### config.mk
export PLATFORM = ihp-sg13g2
export DESIGN_NAME = score_readback_bcd
export DESIGN_NICKNAME = d
export VERILOG_FILES = /design/src/rtl/score_readback_bcd.sv
export SDC_FILE = /design/constraint.sdc
export NUM_CORES = 1
export LEC_CHECK = 0
export ABC_CLOCK_PERIOD_IN_PS = 1650
export BUFFER_PORTS_ARGS = -buffer_cell sg13g2_buf_4
export CORE_UTILIZATION = 35
export DETAILED_ROUTE_END_ITERATION = 12
export PLACE_DENSITY = 0.6
export SLEW_MARGIN = 5
export SYNTH_ARGS = -nofsm -noshare
export SYNTH_HDL_FRONTEND = slang
export SYNTH_SLANG_ARGS = --single-unit
### constraint.sdc
create_clock -name Clock -period 1.65 [get_ports Clock]
set_clock_uncertainty 0.2 [all_clocks]
set_input_delay 0.0825 -clock Clock [delete_from_list [all_inputs] [get_ports Clock]]
set_output_delay 0.0825 -clock Clock [all_outputs]
set_load 0.03 [all_outputs]
### src/rtl/score_readback_bcd.sv
// score_readback_bcd: scans stored reaction times from the register file,
// reduces them to one statistic (best, average, last, run count) and
// converts the result to four BCD digits for the seven-segment decoders.
module score_readback_bcd #(
   parameter int SCORE_W = 13,
   parameter int ADDR_W  = 3
) (
   input  logic               Clock,
   input  logic               Reset,
   input  logic               Start,
   input  logic [1:0]         Select,
   input  logic [SCORE_W-1:0] RunCount,
   output logic [ADDR_W-1:0]  ReadQ,
   input  logic [SCORE_W-1:0] DataQ,
   output logic               Busy,
   output logic               Done,
   output logic [3:0]         Digit0,
   output logic [3:0]         Digit1,
   output logic [3:0]         Digit2,
   output logic [3:0]         Digit3
);

   localparam int MAX_SLOT = (1 << ADDR_W) - 1;
   localparam int SUM_W    = 16;

   typedef enum logic [2:0] {
      IDLE = 3'd0,
      SCAN = 3'd1,
      DIV  = 3'd2,
      BCD  = 3'd3,
      DONE = 3'd4
   } state_t;

   state_t stateR, stateNextS;

   logic [1:0]         selR;
   logic [ADDR_W-1:0]  nR;
   logic [SUM_W-1:0]   sumR;      // running sum in SCAN, quotient shift register in DIV
   logic [SCORE_W-1:0] bestR;
   logic [SCORE_W-1:0] lastR;
   logic [ADDR_W-1:0]  remR;
   logic [3:0]         cntR;
   logic [SCORE_W-1:0] binR;
   logic [15:0]        bcdR;

   logic [ADDR_W-1:0]  nStartS;
   logic               scanLastS;
   logic [ADDR_W:0]    divTrialS;
   logic               divFitS;
   logic [ADDR_W:0]    divDiffS;
   logic [ADDR_W-1:0]  divRemNextS;
   logic [SUM_W-1:0]   quotNextS;
   logic [SCORE_W-1:0] avgS;
   logic [SCORE_W-1:0] valueS;
   logic [15:0]        bcdNextS;

   // One double-dabble iteration: add 3 to every digit >= 5, then shift in the next binary bit.
   function automatic logic [15:0] dabbleStep(input logic [15:0] bcdIn, input logic bitIn);
      logic [15:0] adj;
      adj = bcdIn;
      for (int k = 0; k < 4; k++) begin
         if (adj[4*k +: 4] >= 4'd5) begin
            adj[4*k +: 4] = adj[4*k +: 4] + 4'd3;
         end else begin
            adj[4*k +: 4] = adj[4*k +: 4];
         end
      end
      return {adj[14:0], bitIn};
   endfunction

   // Datapath helpers: slot count clamp, scan end, one restoring-division step, result mux.
   always_comb begin
      nStartS     = RunCount[ADDR_W-1:0];
      scanLastS   = 1'b0;
      divTrialS   = {remR, sumR[SUM_W-1]};
      divFitS     = 1'b0;
      divDiffS    = divTrialS;
      divRemNextS = divTrialS[ADDR_W-1:0];
      quotNextS   = {sumR[SUM_W-2:0], 1'b0};
      avgS        = {SCORE_W{1'b0}};
      valueS      = {SCORE_W{1'b0}};
      bcdNextS    = dabbleStep(bcdR, binR[SCORE_W-1]);

      if (RunCount > SCORE_W'(MAX_SLOT)) begin
         nStartS = ADDR_W'(MAX_SLOT);
      end else begin
         nStartS = RunCount[ADDR_W-1:0];
      end

      if ((nR == {ADDR_W{1'b0}}) || (ReadQ == nR)) begin
         scanLastS = 1'b1;
      end else begin
         scanLastS = 1'b0;
      end

      // Remainder stays below N, so it always fits back into ADDR_W bits.
      if (divTrialS >= {1'b0, nR}) begin
         divFitS     = 1'b1;
         divDiffS    = divTrialS - {1'b0, nR};
         divRemNextS = divDiffS[ADDR_W-1:0];
      end else begin
         divFitS     = 1'b0;
         divDiffS    = divTrialS;
         divRemNextS = divTrialS[ADDR_W-1:0];
      end
      quotNextS = {sumR[SUM_W-2:0], divFitS};

      // Division by zero would yield all ones; an empty table averages to 0.
      if (nR == {ADDR_W{1'b0}}) begin
         avgS = {SCORE_W{1'b0}};
      end else begin
         avgS = quotNextS[SCORE_W-1:0];
      end

      case (selR)
         2'd0:    valueS = bestR;
         2'd1:    valueS = avgS;
         2'd2:    valueS = lastR;
         2'd3:    valueS = {{(SCORE_W-ADDR_W){1'b0}}, nR};
         default: valueS = {SCORE_W{1'b0}};
      endcase
   end

   // State register.
   always_ff @(posedge Clock) begin
      if (Reset) begin
         stateR <= IDLE;
      end else begin
         stateR <= stateNextS;
      end
   end

   // Next-state logic.
   always_comb begin
      stateNextS = stateR;
      case (stateR)
         IDLE: begin
            if (Start) begin
               stateNextS = SCAN;
            end else begin
               stateNextS = IDLE;
            end
         end
         SCAN: begin
            if (scanLastS) begin
               stateNextS = DIV;
            end else begin
               stateNextS = SCAN;
            end
         end
         DIV: begin
            if (cntR == 4'd15) begin
               stateNextS = BCD;
            end else begin
               stateNextS = DIV;
            end
         end
         BCD: begin
            if (cntR == 4'(SCORE_W - 1)) begin
               stateNextS = DONE;
            end else begin
               stateNextS = BCD;
            end
         end
         DONE:    stateNextS = IDLE;
         default: stateNextS = IDLE;
      endcase
   end

   // Datapath and registered outputs, advanced in step with the state register.
   always_ff @(posedge Clock) begin
      if (Reset) begin
         selR   <= 2'd0;
         nR     <= {ADDR_W{1'b0}};
         sumR   <= {SUM_W{1'b0}};
         bestR  <= {SCORE_W{1'b1}};
         lastR  <= {SCORE_W{1'b0}};
         remR   <= {ADDR_W{1'b0}};
         cntR   <= 4'd0;
         binR   <= {SCORE_W{1'b0}};
         bcdR   <= 16'd0;
         ReadQ  <= {ADDR_W{1'b0}};
         Busy   <= 1'b0;
         Done   <= 1'b0;
         Digit0 <= 4'd0;
         Digit1 <= 4'd0;
         Digit2 <= 4'd0;
         Digit3 <= 4'd0;
      end else begin
         case (stateR)
            IDLE: begin
               Done <= 1'b0;
               if (Start) begin
                  selR  <= Select;
                  nR    <= nStartS;
                  sumR  <= {SUM_W{1'b0}};
                  bestR <= {SCORE_W{1'b1}};
                  lastR <= {SCORE_W{1'b0}};
                  cntR  <= 4'd0;
                  Busy  <= 1'b1;
                  if (nStartS == {ADDR_W{1'b0}}) begin
                     ReadQ <= {ADDR_W{1'b0}};
                  end else begin
                     ReadQ <= ADDR_W'(1);
                  end
               end
            end
            SCAN: begin
               if (nR == {ADDR_W{1'b0}}) begin
                  bestR <= {SCORE_W{1'b0}};
                  lastR <= {SCORE_W{1'b0}};
               end else begin
                  sumR  <= sumR + {{(SUM_W-SCORE_W){1'b0}}, DataQ};
                  lastR <= DataQ;
                  if (DataQ < bestR) begin
                     bestR <= DataQ;
                  end
               end
               if (scanLastS) begin
                  ReadQ <= {ADDR_W{1'b0}};
                  remR  <= {ADDR_W{1'b0}};
                  cntR  <= 4'd0;
               end else begin
                  ReadQ <= ReadQ + ADDR_W'(1);
               end
            end
            DIV: begin
               sumR <= quotNextS;
               remR <= divRemNextS;
               cntR <= cntR + 4'd1;
               if (cntR == 4'd15) begin
                  // Final quotient bit is produced on this edge, so load the BCD input from it directly.
                  binR <= valueS;
                  bcdR <= 16'd0;
                  cntR <= 4'd0;
               end
            end
            BCD: begin
               bcdR <= bcdNextS;
               binR <= {binR[SCORE_W-2:0], 1'b0};
               cntR <= cntR + 4'd1;
               if (cntR == 4'(SCORE_W - 1)) begin
                  Digit0 <= bcdNextS[3:0];
                  Digit1 <= bcdNextS[7:4];
                  Digit2 <= bcdNextS[11:8];
                  Digit3 <= bcdNextS[15:12];
                  Busy   <= 1'b0;
                  Done   <= 1'b1;
               end
            end
            DONE: begin
               Done <= 1'b0;
               Busy <= 1'b0;
            end
            default: begin
               Done  <= 1'b0;
               Busy  <= 1'b0;
               ReadQ <= {ADDR_W{1'b0}};
            end
         endcase
      end
   end

endmodule

==> results of run 1 <==
## sequential cells by signal, indices dropped and copies added (netlist names), 4 cells and up
signal and flops:
Digit0 4, bestR 13, sumR 16, Digit2 4, lastR 13, Digit3 4, bcdR 16, cntR 4
Digit1 4, binR 13
## kinds of logic after synthesis
logic type / Yosys count / share of synthesized area [%]
multiplexers: 6 / 0.9068
buffers and inverters: 120 / 8.917
AO/OA/AOI/OAI: 241 / 20.20
AND/OR/NAND/NOR: 324 / 22.26
XOR/XNOR: 33 / 3.990
flip-flops: 107 / 43.66
other: 1 / 0.06046
## through the flow
step                setup TNS [ns]  total power [mW]
finish                      -3.482             9.423
global route                -6.698             9.940
CTS                         -2.995             9.340
detailed placement          -2.683             6.983
global placement            -2.246             6.979
floorplan                  -0.2170             6.236
## power groups by stage
| stage | registers (mW) | clock network [mW] | logic [mW] |
|---|---|---|---|
| floorplan | 4.15 | 0 | 2.08 |
| global placement | 4.26 | 0 | 2.72 |
| detailed placement | 4.27 | 0 | 2.72 |
| CTS | 4.24 | 2.29 | 2.82 |
| global route | 4.27 | 2.38 | 3.29 |
| finish | 4.23 | 2.24 | 2.95 |
## final cells by class
type / count / share of cell area, %
repair buffers: 230 / 15.93
tie cells: 107 / 5.126
flip-flops and latches: 107 / 34.63
multi-input cells: 604 / 37.75
clock inverters: 5 / 0.1797
clock buffers: 17 / 4.947
inverters: 40 / 1.437
## worst min-delay path by stage
stage	start	end	slack, ns	cells after the start
6_report	DataQ[1]	sumR[1]	0.03	5
5_1_grt	DataQ[1]	sumR[1]	0.04	5
4_1_cts	DataQ[1]	sumR[1]	0.02	5
3_5_place_dp	Select[1]	selR[1]	0.06	3
3_3_place_gp	Select[1]	selR[1]	0.06	3
2_1_floorplan	Select[0]	selR[0]	-0.01	2
## critical path: stages (launching register included)
cell	delay, ns
dfrbpq_2	0.19
a22oi_1	0.14
or2_2	0.13
o21ai_1	0.09
o21ai_1	0.14
nand3b_1	0.14
a221oi_1	0.24
or4_1	0.17
nand3_1	0.11
buf_1	0.10
a21oi_2	0.06
a21o_1	0.08
## metal layers
layer | share of wire, % | global-route usage (%) | wire [um] | up-vias
Metal5 | 0.044 | 0 | 11 | -
Metal4 | 2.5 | 0 | 618 | 4
Metal3 | 44 | 11.09 | 10840 | 119
Metal2 | 54 | 17.13 | 13370 | 2788
Metal1 | - | - | - | 3380
## placed cells by master (no fill, tap or decap), types with 32 or more instances in the layout
master    instances
buf_4            55
a22oi_1          32
nor3_1           35
tiehi           107
dfrbpq_1        105
nand2_1          93
nor2_1          100
buf_1           125
inv_1            45
o21ai_1          73
a21oi_1          95
## timing repair
item,4_1_cts,5_1_grt
hold endpoints to repair,66,0
pin swaps,16,16
setup buffers,16,8
setup endpoints to repair,22,40
resized for setup,3,12
hold buffers,25,0
==> reports/summary.txt, run 1 <==
Post-synth top area share: 43.66%
DR WL/cell: 22.38 um
P_leak: 1226 nW
GPL Wtd Cong: 0.5291
Ant. Diodes: 0
CTS sink cnt: 107
Fmax: 0.5262 GHz
Internal power: 6.728 mW
Max-slew violations: 0
Routed Antenna Nets: 0
I/O Buffers: 51
Most frequent cell after synthesis: dfrbpq_1
Largest net degree at the start of global routing: 17
Synth cell count leaders: 107 x dfrbpq_1, 101 x nor2_1, 99 x a21oi_1
Area of the multi-input gates: 0.005719 mm^2
Vias in the first global route: 6,422
Netlist cell types: 34
Clock-pin slew on the worst setup and hold paths: 0.03 ns
Final net count: 1,138
# DRC: 0
Place WS: -0.1811 ns
Sw Pwr: 2.694 mW
Hold Crit Class: primary input to flop
Final Non-Filler Cells: 1,110
Slew margin rel.: 88.82%
Clock Path Buffers: 2
Reg-to-Reg End: sumR[15]
Worst slew pin tran: 0.2804 ns
Drt first pass iters: 4
Switch share: 28.59%
Setup CP Type: flop to flop
Setup crit end: sumR[15]
Top FF cell, synth: dfrbpq_1
Fin crit share: 115.2%
Maximum capacitance violations: 0
Failing checks: max-fanout violations, negative setup slack
RSZ-0062 raised after global routing: yes
Die Ht: 220.2 um
Final setup fails: 24
Min Tclk post-route: 1.900 ns
Yosys warns: 1
Final hold slack: 0.02638 ns
Post-synthesis sequential area ratio: 43.66%
Clock Latency Late Sink: 0.30 ns
Crit start category: flop
Flop-to-flop setup slack: -0.25 ns
Design area: 0.01515 mm^2
CP Data Arrival Time: 1.88 ns
First-pass GRT wire length: 39,250 um
Initial core utilization: 35.81%
Final hold vios: 0
Global Route Usage Sum: 6.904%
Kind of end point of the critical path: flop
Max-fanout violation count: 1
Vias per cell: 5.668
CTS H-Tree Depth: 4
Pwr per Cell Area: 622.1 mW/mm^2
Seq cells post-synth: 107
Cell Area, Synth: 0.01201 mm^2
Starting DRT DRC Count: 317
Vias: 6,291
CTS tree: built
Cell Area, Placed: 0.01373 mm^2
GR Overflow Total: 0
Peak VDD IR: 8.870 mV
Num CTS Buffers: 17
Sequential power share: 44.9%
Gate power share: 31.3%
Syn Inst Count: 832
Clock power share: 23.8%
Final wirelength: 24,840 um
# Taps: 0
Top Ports: 52
Data required time at the worst endpoint: 1.63 ns
Layout area overhead: 26.17%
Mapped Avg Cell Area: 14.43 um^2
# fillers: 2,057
Crit path launch: sumR[1]
Detailed placement HPWL: 19,030 um
Core Region: 0.03353 mm^2
Rows: 48
Clock Tree Root: buf_8
Initial antenna violation count: 0
Worst R2R Start: sumR[1]
Die area: 0.04849 mm^2
Final setup margin: -0.2504 ns
Post-placement cell count: 1,042
Die width: 220.2 um
Reg2Reg Depth: 11
Yosys top cell by area: dfrbpq_1
Share of cells above drive strength 1: 10.18%
Status: complete, but fails checks
CP max FO: 3
Largest cells by area after synthesis: dfrbpq_1 44%, a21oi_1 7.5%, nor2_1 6.1%
Final Core Density: 45.18%
Storage element area: 0.005245 mm^2
(Power assumes the default switching activity.)
==> run 2: changes to the inputs <==
--- a/config.mk
+++ b/config.mk
@@ -5,11 +5,13 @@
 export SDC_FILE = /design/constraint.sdc
 export NUM_CORES = 1
 export LEC_CHECK = 0
-export ABC_CLOCK_PERIOD_IN_PS = 1650
+export ABC_CLOCK_PERIOD_IN_PS = 2250
 export BUFFER_PORTS_ARGS = -buffer_cell sg13g2_buf_4
+export CORE_MARGIN = 20
 export CORE_UTILIZATION = 35
+export CTS_CLUSTER_SIZE = 5
 export DETAILED_ROUTE_END_ITERATION = 12
-export PLACE_DENSITY = 0.6
+export PLACE_DENSITY = 0.58
 export SLEW_MARGIN = 5
 export SYNTH_ARGS = -nofsm -noshare
 export SYNTH_HDL_FRONTEND = slang
==> constraint.sdc (replaced) <==
create_clock -name Clock -period 2.25 [get_ports Clock]
set_clock_uncertainty 0.2 [all_clocks]
set_input_delay 0.1125 -clock Clock [delete_from_list [all_inputs] [get_ports Clock]]
set_output_delay 0.1125 -clock Clock [all_outputs]
set_load 0.03 [all_outputs]
==> reports/summary.txt, run 2 (synthesis results as in run 1) <==
Status: complete, but fails checks
Failing checks: max-fanout violations
Max-fanout violation count: 1
P_leak: 1263 nW
Place WS: 0.2529 ns
Ant. Diodes: 0
Layout area overhead: 19.22%
Min Tclk post-route: 2.017 ns
Reg2Reg Depth: 10
Total power: 6.564 mW
Global Route Usage Sum: 6.545%
Post-CTS Hold Fix Bufs: 23
# DRC: 0
Vias in the first global route: 6,119
Final Core Density: 42.69%
Kind of end point of the critical path: flop
Vias: 6,015
Metal3 WL: 10,900 um
CP max FO: 6
# fillers: 2,105
Detailed placement HPWL: 18,670 um
Final setup fails: 0
Max-slew violations: 0
Final wirelength: 24,180 um
Final net count: 1,049
Final Non-Filler Cells: 1,021
GPL Wtd Cong: 0.5207
DR WL/cell: 23.68 um
Clock Latency Late Sink: 0.31 ns
Fin crit share: 89.63%
Die Ht: 225.2 um
Area of the multi-input gates: 0.005686 mm^2
Num CTS Buffers: 17
Clock Tree Root: buf_8
Data required time at the worst endpoint: 2.24 ns
Die width: 225.2 um
Rows: 48
Share of cells above drive strength 1: 7.738%
Largest net degree at the start of global routing: 17
Setup CP Type: primary input to flop
Final hold vios: 0
CTS H-Tree Depth: 4
Routed length on Metal2: 12,590 um
Post-CTS sizing: 0
Crit path launch: DataQ[1]
Post-CTS Setup Bufs: 0
Largest registers: bcdR (16), sumR (16)
Worst slew pin tran: 0.4030 ns
Routed Antenna Nets: 0
RSZ-0062 raised after global routing: no
Setup crit end: sumR[14]
GR Overflow Total: 0
# Taps: 0
Maximum capacitance violations: 0
First-pass GRT wire length: 38,970 um
Commonest non-fill, non-tap cells in the layout: 107 x dfrbpq_1, 107 x tiehi, 101 x nor2_1
Storage element area: 0.005242 mm^2
Clock Path Buffers: 2
Crit start category: primary input
Reg-to-Reg End: sumR[14]
Worst R2R Start: sumR[1]
Die area: 0.05072 mm^2
Core Region: 0.03353 mm^2
Hold Crit Class: primary input to flop
I/O Buffers: 51
Initial core utilization: 35.81%
Clock-pin slew on the worst setup and hold paths: 0.03 ns
Drt first pass iters: 4
Fmax: 0.4959 GHz
Slew margin rel.: 83.93%
Pwr per Cell Area: 458.6 mW/mm^2
CP Data Arrival Time: 2.00 ns
Vias per cell: 5.891
Post-placement cell count: 976
Flop-to-flop setup slack: 0.24 ns
Peak VDD IR: 6.913 mV
Top Ports: 52
Routed wl Metal4: 687 um
Final setup margin: 0.2334 ns
CTS tree: built
Sum Neg Setup Slack: 0 ns
Initial antenna violation count: 0
Hold path depth: 7
Starting DRT DRC Count: 316
CTS sink cnt: 107
==> run 2: changes by cell type in the layout (fill, tap and decap cells not counted) <==
cell | before | now
nand2_2 | 2 | 0
buf_2 | 20 | 3
a21oi_1 | 95 | 99
buf_4 | 55 | 52
dlygate4sd3_1 | 25 | 23
buf_1 | 125 | 63
dfrbpq_1 | 105 | 107
buf_8 | 6 | 1
a21oi_2 | 5 | 1
dfrbpq_2 | 2 | 0
nand2_1 | 93 | 95
nor2_1 | 100 | 101
nor2_2 | 2 | 1
==> run 2: per-stage QoR <==
stage	cell area, um^2	hold slack (ns)
after floorplan	12780	0.01826
after global placement	13160	0.08931
after detailed placement	13160	0.09149
after CTS	14310	0.003258
after global routing	14310	0.02680
final	14310	0.01340
==> run 2: worst min-delay path by stage <==
| stage | startpoint | end | slack, ns |
|---|---|---|---|
| floorplan | Select[0] | selR[0] | 0.02 |
| global placement | lastR[9] | lastR[9] | 0.09 |
| detailed placement | lastR[9] | lastR[9] | 0.09 |
| CTS | RunCount[7] | nR[2] | 0.003 |
| global route | RunCount[12] | nR[2] | 0.03 |
| finish | RunCount[12] | nR[2] | 0.01 |
==> run 2: layout make-up <==
class	count	area share (%)
timing repair buffer	141	11.28
sequential	107	36.62
tie	107	5.425
inverter	40	1.521
multi-input combinational	604	39.73
clock buffer	17	5.235
clock inverter	5	0.1901
==> run 2: routing by layer <==
| metal | up-vias | GRT usage (%) | share of wire (%) |
|---|---|---|---|
| Metal5 | - | 0 | 0 |
| Metal4 | 0 | 0 | 2.8 |
| Metal3 | 112 | 10.70 | 45 |
| Metal2 | 2701 | 16.05 | 52 |
| Metal1 | 3202 | - | - |
==> run 2: where the power goes <==
part           total (mW)  internal, mW  switching (mW)
clock network        1.63          1.07           0.559
logic                1.78         0.674            1.10
registers            3.15          2.94           0.211
total                6.56          4.69            1.87
==> run 2: worst max-delay path: stages <==
cell	delay, ns
dlygate4sd3_1	0.36
buf_4	0.09
a22oi_1	0.12
or2_2	0.13
o21ai_1	0.08
o21ai_1	0.13
nand3b_1	0.23
a221oi_1	0.24
or4_1	0.16
nand2_1	0.08
a21o_1	0.14
a21o_1	0.12
==> run 3: changes to the inputs <==
--- a/config.mk
+++ b/config.mk
@@ -11,7 +11,9 @@
 export CORE_UTILIZATION = 35
 export CTS_CLUSTER_SIZE = 5
 export DETAILED_ROUTE_END_ITERATION = 12
+export MAX_ROUTING_LAYER = Metal4
 export PLACE_DENSITY = 0.58
+export RECOVER_POWER = 100
 export SLEW_MARGIN = 5
 export SYNTH_ARGS = -nofsm -noshare
 export SYNTH_HDL_FRONTEND = slang
==> reports/summary.txt, run 3 (synthesis results as in run 1) <==
Status: complete, but fails checks
Failing checks: max-fanout violations
Design area: 0.01415 mm^2
Die area: 0.05072 mm^2
Cell Area, Placed: 0.01316 mm^2
RSZ-0062 raised after global routing: no
Vias per cell: 5.922
Drt first pass iters: 4
Switch share: 28.56%
Fin crit share: 90.62%
Crit start category: primary input
Peak VDD IR: 6.820 mV
Clock Path Buffers: 2
Layout area overhead: 17.86%
Post-CTS Hold Fix Bufs: 23
DR WL/cell: 23.77 um
CTS tree: built
Commonest non-fill, non-tap cells in the layout: 107 x dfrbpq_1, 107 x tiehi, 102 x nor2_1
Setup CP Type: primary input to flop
Post-CTS sizing: 0
Rows: 48
Metal3 WL: 11,010 um
Pwr per Cell Area: 462.6 mW/mm^2
Top Ports: 52
Num CTS Buffers: 17
# Taps: 0
Initial core utilization: 35.81%
Final setup margin: 0.2110 ns
Kind of end point of the critical path: flop
Clock-pin slew on the worst setup and hold paths: 0.03 ns
Max-slew violations: 0
Worst Path Buf+Inv: 2
Gate power share: 26.9%
Final wirelength: 24,270 um
Core Region: 0.03353 mm^2
Crit path depth: 12
Reg2Reg Depth: 10
Vias in the first global route: 6,160
Sequential power share: 48.2%
Ant. Diodes: 0
Hold Crit Class: primary input to flop
Final net count: 1,049
Cell family with most CP delay: compound AO/OA/AOI/OAI gates
GPL Wtd Cong: 0.6461
Min Tclk post-route: 2.039 ns
Data required time at the worst endpoint: 2.23 ns
Clock Latency Late Sink: 0.30 ns
P_leak: 1268 nW
Slowest stage cell on the critical path: dlygate4sd3_1
Place WS: 0.2529 ns
Fmax: 0.4904 GHz
Largest registers: bcdR (16), sumR (16)
Final setup fails: 0
Final hold vios: 0
Internal power: 4.676 mW
Max-fanout violation count: 1
I/O Buffers: 51
Clock Tree Root: buf_8
Clock power share: 24.9%
First-pass GRT wire length: 39,030 um
CP max FO: 6
Share of cells above drive strength 1: 5.387%
Top Metal Used: Metal4
Vias: 6,046
Worst slew pin tran: 0.4053 ns
Global Route Usage Sum: 9.061%
Initial antenna violation count: 0
Maximum capacitance violations: 0
Hold path depth: 7
Die width: 225.2 um
# DRC: 0
CTS sink cnt: 107
Starting DRT DRC Count: 287
Sum Neg Setup Slack: 0 ns
Die Ht: 225.2 um
Largest net degree at the start of global routing: 17
Routed length on Metal2: 12,790 um
CP cell instances: dlygate4sd3_1, buf_4, a22oi_1, or2_2, o21ai_1, o21ai_1, nand3b_1, a221oi_1, or4_1, nand2_1, a21o_1, a21o_1
CP Data Arrival Time: 2.02 ns
Sw Pwr: 1.869 mW
Slew margin rel.: 83.84%
Routed Antenna Nets: 0
Final hold slack: 0.01241 ns
Post-CTS Setup Bufs: 0
CTS H-Tree Depth: 4
Slowest cell delay on critical path: 0.36 ns
Detailed placement HPWL: 18,670 um
Routed wl Metal4: 457 um
GR Overflow Total: 0
[run 3: cell count changes in the layout (fill, tap and decap cells not counted)]
cell and delta:
a21oi_1 +1, a21oi_2 -1, buf_1 +22, buf_2 -1, buf_4 -21, nor2_1 +1, nor2_2 -1
[run 3: worst paths after layout]
path                                    from         to  slack [ns]
worst max-delay path                DataQ[1]   sumR[14]        0.21
worst min-delay path            RunCount[12]      nR[2]        0.01
worst max register to register       sumR[1]   sumR[14]        0.23
worst min register to register     lastR[11]  lastR[11]        0.10
[run 3: per-stage QoR]
| stage | total power, mW | cells | util (%) |
|---|---|---|---|
| 6_report | 6.547 | 1021 | 42.20 |
| 5_1_grt | 6.894 | 1021 | 42.20 |
| 4_1_cts | 6.596 | 1021 | 42.69 |
| 3_5_place_dp | 4.918 | 976 | 39.25 |
| 3_3_place_gp | 4.925 | 976 | 39.25 |
| 2_1_floorplan | 4.565 | 938 | - |
[run 3: worst min-delay path: stages]
cell and delay, ns:
buf_4 0.06, nor4_1 0.04, nand3_1 0.04, nor2_1 0.04, nand2_1 0.05, o21ai_1 0.05, nor2_1 0.05
[run 3: metal layers]
layer / global-route usage [%] / up-vias
Metal1: - / 3202
Metal2: 15.97 / 2745
Metal3: 10.73 / 99
Metal4: 0 / 0
Metal5: - / -
[run 3: final cells by class]
type	count	area [um^2]
Fill cell	2116	19380
Clock inverter	5	27.22
Timing Repair Buffer	141	1461
Sequential cell	107	5242
Clock buffer	17	749.3
Tie cell	107	776.6
Inverter	40	217.7
Multi-Input combinational cell	604	5677
[run 3: power by group through the flow]
stage	clock network (mW)	registers, mW	logic [mW]
after CTS	1.67	3.16	1.77
after global placement	0	3.18	1.74
final	1.63	3.15	1.76
after floorplan	0	3.05	1.52
after global routing	1.74	3.18	1.97
after detailed placement	0	3.18	1.74
